<file path="src/rtl/snl_pkg.sv">
// rtl/snl_pkg.sv - shared snakes-and-ladders types and constants
// Used by the turn scheduler, dice generator and board datapath.
package snl_pkg;

  typedef enum logic [2:0] {
    WAIT_ROLL = 3'd0,
    DICE      = 3'd1,
    MOVE      = 3'd2,
    MOVE_WAIT = 3'd3,
    NEXT      = 3'd4,
    GAME_OVER = 3'd5
  } state_e;

  localparam logic [2:0] DICE_MIN  = 3'd1;
  localparam logic [2:0] DICE_MAX  = 3'd6;
  localparam int         MAX_SIXES = 3;

endpackage

</file>
<file path="src/rtl/roll_edge_sync.sv">
// rtl/roll_edge_sync.sv - roll button synchroniser with registered rising-edge pulse
// Pulse appears three clocks after the input edge.
module roll_edge_sync (
  input  logic clk,
  input  logic reset,
  input  logic async_i,
  output logic pulse_o
);

  logic sync1_q;
  logic sync2_q;
  logic prev_q;
  logic pulse_q;

  always_ff @(posedge clk or negedge reset) begin
    if (!reset) begin
      sync1_q <= 1'b0;
      sync2_q <= 1'b0;
      prev_q  <= 1'b0;
      pulse_q <= 1'b0;
    end else begin
      sync1_q <= async_i;
      sync2_q <= sync1_q;
      prev_q  <= sync2_q;
      pulse_q <= sync2_q & ~prev_q;
    end
  end

  assign pulse_o = pulse_q;

endmodule

</file>
<file path="src/rtl/turn_scheduler.sv">
// rtl/turn_scheduler.sv - turn sequencing FSM for the snakes-and-ladders board
// Optional bonus turn on a six is enabled by defining EXTRA_TURN_ON_SIX_EN.
module turn_scheduler
  import snl_pkg::*;
#(
  parameter int NUM_PLAYERS = 2,
  parameter int PID_W       = (NUM_PLAYERS > 1) ? $clog2(NUM_PLAYERS) : 1,
  parameter int CNT_W       = 8
) (
  input  logic             clk,
  input  logic             reset,
  input  logic             roll,
  output logic             dice_req,
  input  logic             dice_valid,
  input  logic [2:0]       dice_value,
  output logic             mv_valid,
  input  logic             mv_ready,
  output logic [PID_W-1:0] mv_player,
  output logic [2:0]       mv_steps,
  input  logic             mv_done,
  input  logic             mv_win,
  output logic [PID_W-1:0] cur_player,
  output logic             busy,
  output logic             game_over,
  output logic [PID_W-1:0] winner,
  output logic [CNT_W-1:0] turn_count
);

  state_e             state_q, state_d;
  logic [PID_W-1:0]   cur_player_q, cur_player_d;
  logic [PID_W-1:0]   winner_q, winner_d;
  logic [2:0]         steps_q, steps_d;
  logic [CNT_W-1:0]   count_q, count_d;
  logic [CNT_W-1:0]   count_inc;
  logic [PID_W-1:0]   next_player;
  logic               roll_pulse;

  roll_edge_sync u_roll_sync (
    .clk     (clk),
    .reset   (reset),
    .async_i (roll),
    .pulse_o (roll_pulse)
  );

  assign count_inc   = (count_q == {CNT_W{1'b1}}) ? count_q : count_q + CNT_W'(1);
  assign next_player = (cur_player_q == PID_W'(NUM_PLAYERS - 1)) ? '0
                                                                  : cur_player_q + PID_W'(1);

`ifdef EXTRA_TURN_ON_SIX_EN
  logic [1:0] sixes_q, sixes_d;
`endif

  always_comb begin
    state_d      = state_q;
    cur_player_d = cur_player_q;
    winner_d     = winner_q;
    steps_d      = steps_q;
    count_d      = count_q;
`ifdef EXTRA_TURN_ON_SIX_EN
    sixes_d      = sixes_q;
`endif
    unique case (state_q)
      WAIT_ROLL: if (roll_pulse) state_d = DICE;
      // Out-of-range dice values are silently re-requested.
      DICE: begin
        if (dice_valid && dice_value >= DICE_MIN && dice_value <= DICE_MAX) begin
          steps_d = dice_value;
          state_d = MOVE;
        end
      end
      MOVE: if (mv_ready) state_d = MOVE_WAIT;
      MOVE_WAIT: begin
        if (mv_done) begin
          if (mv_win) begin
            winner_d = cur_player_q;
            count_d  = count_inc;
            state_d  = GAME_OVER;
          end else begin
            state_d = NEXT;
          end
        end
      end
      NEXT: begin
        count_d = count_inc;
        state_d = WAIT_ROLL;
`ifdef EXTRA_TURN_ON_SIX_EN
        // A six keeps the turn unless it is the last allowed consecutive six.
        if (steps_q == DICE_MAX && sixes_q < 2'(MAX_SIXES - 1)) begin
          sixes_d = sixes_q + 2'd1;
        end else begin
          sixes_d      = '0;
          cur_player_d = next_player;
        end
`else
        cur_player_d = next_player;
`endif
      end
      GAME_OVER: state_d = GAME_OVER;
      default:   state_d = WAIT_ROLL;
    endcase
  end

  always_ff @(posedge clk or negedge reset) begin
    if (!reset) begin
      state_q      <= WAIT_ROLL;
      cur_player_q <= '0;
      winner_q     <= '0;
      steps_q      <= '0;
      count_q      <= '0;
`ifdef EXTRA_TURN_ON_SIX_EN
      sixes_q      <= '0;
`endif
    end else begin
      state_q      <= state_d;
      cur_player_q <= cur_player_d;
      winner_q     <= winner_d;
      steps_q      <= steps_d;
      count_q      <= count_d;
`ifdef EXTRA_TURN_ON_SIX_EN
      sixes_q      <= sixes_d;
`endif
    end
  end

  assign dice_req   = (state_q == DICE);
  assign mv_valid   = (state_q == MOVE);
  assign mv_player  = cur_player_q;
  assign mv_steps   = steps_q;
  assign cur_player = cur_player_q;
  assign busy       = (state_q != WAIT_ROLL) && (state_q != GAME_OVER);
  assign game_over  = (state_q == GAME_OVER);
  assign winner     = winner_q;
  assign turn_count = count_q;

endmodule

</file>
<file path="config.mk">
export PLATFORM = ihp-sg13g2
export DESIGN_NAME = turn_scheduler
export DESIGN_NICKNAME = d
export VERILOG_FILES = /design/src/rtl/snl_pkg.sv /design/src/rtl/roll_edge_sync.sv /design/src/rtl/turn_scheduler.sv
export SDC_FILE = /design/constraint.sdc
export NUM_CORES = 1
export LEC_CHECK = 0
export BUFFER_PORTS_ARGS = -buffer_cell sg13g2_buf_4
export CAP_MARGIN = 0
export CORE_MARGIN = 17
export CORE_UTILIZATION = 25
export CTS_CLUSTER_DIAMETER = 120
export DETAILED_ROUTE_END_ITERATION = 16
export PLACE_DENSITY_LB_ADDON = 0.15
export SYNTH_ARGS = -nofsm -noshare
export SYNTH_HDL_FRONTEND = slang
export SYNTH_SLANG_ARGS = --single-unit
export TNS_END_PERCENT = 30
</file>
<file path="constraint.sdc">
create_clock -name clk -period 2 [get_ports clk]
set_input_delay 0.1 -clock clk [delete_from_list [all_inputs] [get_ports clk]]
set_output_delay 0.1 -clock clk [all_outputs]
set_load 0.005 [all_outputs]
</file>
==> results of run 1 <==
## synthesized netlist by cell type, drive strengths merged (2+ instances only)
cell,instances
a21o,2
a21oi,2
and2,2
and3,2
dfrbpq,20
inv,6
mux2,9
nand2,7
nand2b,3
nor2,5
nor2b,4
nor3,7
o21ai,5
xnor2,3
## routing by layer
layer	track usage, %	vias up	wire [um]
Metal1	-	370	-
Metal2	7.84	293	1470
Metal3	5.71	2	1480
Metal4	0	0	7
Metal5	0	-	0
## kinds of logic after synthesis
kind of cell | Yosys count | share of synthesized area (%)
AOI/OAI and AO/OA | 10 | 6.03
xor gates and xnor gates | 4 | 3.51
buffers and inverters | 7 | 2.52
DFF | 20 | 59.2
muxes | 9 | 9.87
and+or+nand+nor | 34 | 18.9
## cell type report
| cell class | instances | area (sq um) | share of cell area [%] |
|---|---|---|---|
| Clock buffer | 5 | 72.6 | 3.39 |
| Inverter | 6 | 34.5 | 1.61 |
| Multi-Input combinational cell | 57 | 633 | 29.6 |
| Sequential cell | 20 | 980 | 45.7 |
| Timing Repair Buffer | 30 | 423 | 19.7 |
## final timing paths
kind                                     startpoint                   to  slack (ns)
max in group asynchronous                     reset          mv_steps[0]        1.37
worst max-delay path                     state_q[1]        turn_count[5]        0.84
worst min register to register  u_roll_sync.sync1_q  u_roll_sync.sync2_q        0.20
worst max register to register           state_q[1]        turn_count[5]        0.84
min in group asynchronous                     reset  u_roll_sync.sync1_q        0.12
worst min-delay path                        mv_done           state_q[2]        0.10
## sequential cells by signal, summed over array words and instances (netlist names)
name and cells:
turn_count 8, u_roll_sync.sync2_q 1, state_q 3, mv_steps 3, u_roll_sync.pulse_o 1, winner 1, cur_player 1, u_roll_sync.prev_q 1
u_roll_sync.sync1_q 1
## power by group
group          total (mW)  internal [mW]  switching (mW)
logic               0.322          0.211           0.112
registers           0.757          0.688          0.0691
clock network       0.183         0.0919          0.0906
## metrics by stage
| stage | hold slack [ns] | area (sq um) |
|---|---|---|
| detailed placement | 0.189 | 2050 |
| global route | 0.0972 | 2140 |
| global placement | 0.188 | 2050 |
| CTS | 0.0957 | 2140 |
| floorplan | 0.132 | 1650 |
| finish | 0.104 | 2140 |
## critical path, stage by stage, from the launching register on
cell	delay, ns
dfrbpq_1	0.25
nor2b_2	0.20
a22oi_1	0.23
nor3_1	0.18
mux2_1	0.19
==> metrics.md, run 1 <==
| Metric | Value |
|---|---|
| H-tree depth | `2` |
| Post-route ant nets | `0` |
| Antenna violations before repair | `0` |
| Dpl hpwl | `2360 um` |
| Synthesized flop and latch total | `20` |
| Largest net degree at the start of global routing | `9` |
| Syn nets | `94` |
| FMAX | `865 MHz` |
| Final Power | `1.26 mW` |
| YS warnings | `1` |
| Final setup violation count | `0` |
| Sequential area share after synthesis | `59.2%` |
| Commonest non-fill, non-tap cell in the layout | `buf_4` |
| Worst Setup End Kind | `flop` |
| Ys flop type | `dfrbpq_1` |
| Worst-Margin Slew | `0.305 ns` |
| Cts bufs inserted | `5` |
| Min cycle time layout | `1.16 ns` |
| Worst vdd rail ir drop | `0.00141 V` |
| Initial Utilization | `25.9%` |
| Pwr Density | `589 nW/um^2` |
| Clock Sinks | `20` |
| Max-fanout violation count | `0` |
| Synth top area cells | `dfrbpq_1 (59%), mux2_1 (9.9%), nor3_1 (3.3%)` |
| Post-CTS sizing | `0` |
| Skew final | `0.00551 ns` |
| Non-Filler Instances | `118` |
| Static Leak | `276 nW` |
| Vias per cell | `5.64` |
| DRC viols | `0` |
| Syn Inst Count | `84` |
| Required time of the critical path | `2.08 ns` |
| IO Count | `28` |
| Commonest cells after routing, fill and taps aside | `buf_4 (32), dfrbpq_1 (20), mux2_1 (9)` |
| CTS tree | `done` |
| Routed wire length | `2970 um` |
| Syn Area/Cell | `19.7 sq um` |
| Worst Hold Depth | `3` |
| Final period utilization | `57.8%` |
| WL/cell | `25.1 um` |
| Tap cells | `0` |
| Cell Rows | `21` |
| Nets | `130` |
| Pre-Repair DR Iteration Count | `3` |
| Clock Root Buffer | `buf_4` |
| Outcome | `finished, final reports clean` |
| Area Growth Syn to Fin | `29.5%` |
| Max FO, Critical Path | `8` |
| Maxcap violations | `0` |
| GRT Overall Usage | `3.32%` |
| Iteration-0 DRC Markers | `32` |
| DIE HEIGHT | `115 um` |
| Die Footprint | `13,300 sq um` |
| Synth Cell Area | `1650 sq um` |
| Placed cells | `112` |
| Via count | `665` |
| Worst Hold Class | `input port to flop` |
| Max transition margin | `87.8%` |
| # fillers | `431` |
| Worst Path Arrival | `1.24 ns` |
| Clk slew on worst S/H paths | `0.04 ns` |
| Pins over their slew limit | `0` |
| Global-route wire length before repair | `4670 um` |
| Dpl ws | `0.844 ns` |
| Hold buffers post-CTS | `1` |
| WS Path Type | `flop to flop` |
| Final Hold Fails | `0` |
| Critical Path Start Type | `flop` |
| Vias in the first global route | `749` |
| Cell accounting for the most synthesized area | `dfrbpq_1` |
| R2R cell count | `4` |
| RSZ-0062 raised after global routing | `false` |
| Total gr overflow | `0` |
| # diodes | `0` |
| Die width | `115 um` |
| Final setup TNS | `0 ns` |
| Core area | `6400 sq um` |
| Unique masters post-synth | `24` |
| Yosys top cell area share | `59.2%` |
| PnR worst setup slack | `0.845 ns` |
| Final GP Congestion | `0.487` |
| Fin util | `33.5%` |
| Worst skew pair latency | `0.19 ns` |
| Postcts setup bufs | `0` |
| Share of cells above drive strength 1 | `29.7%` |
| Clk buf depth | `2` |
| PortBufs | `27` |
Power figures use the tool's default switching activity.
==> run 2: changes to the inputs <==
clock period = 1.16 ns   (was 2 ns; I/O delays follow)
==> run 2 against run 1 <==
Effect of this change:
- wire length grew 0.30%
- core utilization increased by 0.45 points
- fmax is 6.3% higher
- clock-buffer cell count is the same
- clock skew decreased by 0.0018 ns
- worst hold slack lost 0.044 ns
- setup slack got worse by 0.77 ns
- via count increased by 3.3%
- combinational power grew 77%
- critical path type unchanged
- largest power group unchanged
==> metrics.md, run 2 (same netlist as run 1, synthesis figures left out) <==
| Metric | Value |
|---|---|
| Worst-Margin Slew | `0.234 ns` |
| Final period utilization | `93.7%` |
| DRT Metal2 WL | `1500 um` |
| Iteration-0 DRC Markers | `15` |
| Min cycle time layout | `1.09 ns` |
| Share of cells above drive strength 1 | `29.8%` |
| IO Count | `28` |
| Pwr Density | `1000 nW/um^2` |
| H-tree depth | `2` |
| Maxcap violations | `0` |
| Max FFs per register | `8` |
| Outcome | `finished, final reports clean` |
| # fillers | `421` |
| CTS tree | `done` |
| Final Cell Area | `2170 sq um` |
| PortBufs | `27` |
| Pins over their slew limit | `0` |
| Global-route wire length before repair | `4750 um` |
| Clock Sinks | `20` |
| Final GP Congestion | `0.486` |
| Area Growth Syn to Fin | `31.3%` |
| Core area | `6400 sq um` |
| Dpl ws | `0.0309 ns` |
| Max-fanout violation count | `0` |
| Max FO, Critical Path | `7` |
| Pre-Repair DR Iteration Count | `3` |
| DR WL Metal4 | `0 um` |
| Worst Path Arrival | `1.16 ns` |
| Max transition margin | `90.7%` |
| Via count | `687` |
| Total gr overflow | `0` |
| Metal3 WL post-DR | `1470 um` |
| Routed wire length | `2970 um` |
| Cts bufs inserted | `5` |
| # diodes | `0` |
| WL/cell | `24.6 um` |
| Largest net degree at the start of global routing | `9` |
| Area occupied by multi-input gates | `633 sq um` |
| Placed cell areas | `2070 sq um` |
| Skew final | `0.00373 ns` |
| Dpl hpwl | `2380 um` |
| Clock Root Buffer | `buf_4` |
| Die Footprint | `13,300 sq um` |
| PnR worst setup slack | `0.0730 ns` |
| WS Path Type | `flop to flop` |
| DRC viols | `0` |
| GRT Overall Usage | `3.23%` |
| Post-CTS sizing | `0` |
| DIE HEIGHT | `115 um` |
| Post-route ant nets | `0` |
| Worst Hold Class | `input port to flop` |
| Nets | `133` |
| Commonest non-fill, non-tap cell in the layout | `buf_4` |
| Worst skew pair latency | `0.19 ns` |
| Clk buf depth | `2` |
| Critical Path Start Type | `flop` |
| Static Leak | `276 nW` |
| Sequential Area | `980 sq um` |
| FMAX | `920 MHz` |
| Cell Rows | `21` |
| Final Hold Fails | `0` |
| Final setup violation count | `0` |
| Tap cells | `0` |
| Commonest cells after routing, fill and taps aside | `buf_4 (33), dfrbpq_1 (20), mux2_1 (9)` |
| Antenna violations before repair | `0` |
| Final Power | `2.18 mW` |
| Initial Utilization | `25.9%` |
| Clk slew on worst S/H paths | `0.04 ns` |
| Worst Setup End Kind | `flop` |
| Die width | `115 um` |
| Vias per cell | `5.68` |
| Vias in the first global route | `750` |
| Required time of the critical path | `1.23 ns` |
| Worst vdd rail ir drop | `0.00249 V` |
[run 2: cell types whose count changed in the layout (fill, tap and decap cells not counted), sizes merged]
cell  change
buf       +3
[run 2: critical path: stages (launching register included)]
cell	delay [ns]
dfrbpq_1	0.25
nor2b_1	0.19
a22oi_1	0.11
buf_4	0.11
nor3_2	0.12
mux2_1	0.18
[run 2: power by group]
| group | internal, mW | switching, mW |
|---|---|---|
| Sequential | 1.19 | 0.121 |
| Combinational | 0.374 | 0.197 |
| Clock | 0.158 | 0.146 |
[run 2: area by class of cell]
type / instances / share of cell area [%]
timing repair buffer: 33 / 20.8
sequential: 20 / 45.1
multi-input combinational: 57 / 29.2
inverter: 6 / 1.59
clock buffer: 5 / 3.34
[run 2: final timing paths]
path / from / end / slack [ns] / cells after the start
hold / removal: mv_done / state_q[2] / 0.06 / 3
setup reg to reg: state_q[2] / turn_count[6] / 0.07 / 5
max in group asynchronous: reset / u_roll_sync.pulse_o / 0.82 / 2
min in group asynchronous: reset / turn_count[2] / 0.08 / 1
hold reg to reg: u_roll_sync.sync1_q / u_roll_sync.sync2_q / 0.20 / 0
setup / recovery: state_q[2] / turn_count[6] / 0.07 / 5
[run 2: timing repair]
item,CTS,global route
setup buffers,0,1
endpoints found under the setup margin,0,7
endpoints found under the hold margin,1,0
hold buffers,1,0
[run 2: layer usage]
layer / vias up / share of wire [%] / GRT usage (%)
Metal1: 376 / - / -
Metal2: 311 / 51 / 7.49
Metal3: 0 / 49 / 5.64
Metal4: 0 / 0 / 0
Metal5: - / 0 / 0
[run 2: per-stage QoR]
step	util [%]	hold slack [ns]	cells	setup TNS, ns
2_1_floorplan	-	0.0902	84	0
3_3_place_gp	32.3	0.150	114	0
3_5_place_dp	32.3	0.151	114	0
4_1_cts	33.7	0.0546	120	0
5_1_grt	33.9	0.0612	121	-0.00983
6_report	33.9	0.0605	121	0
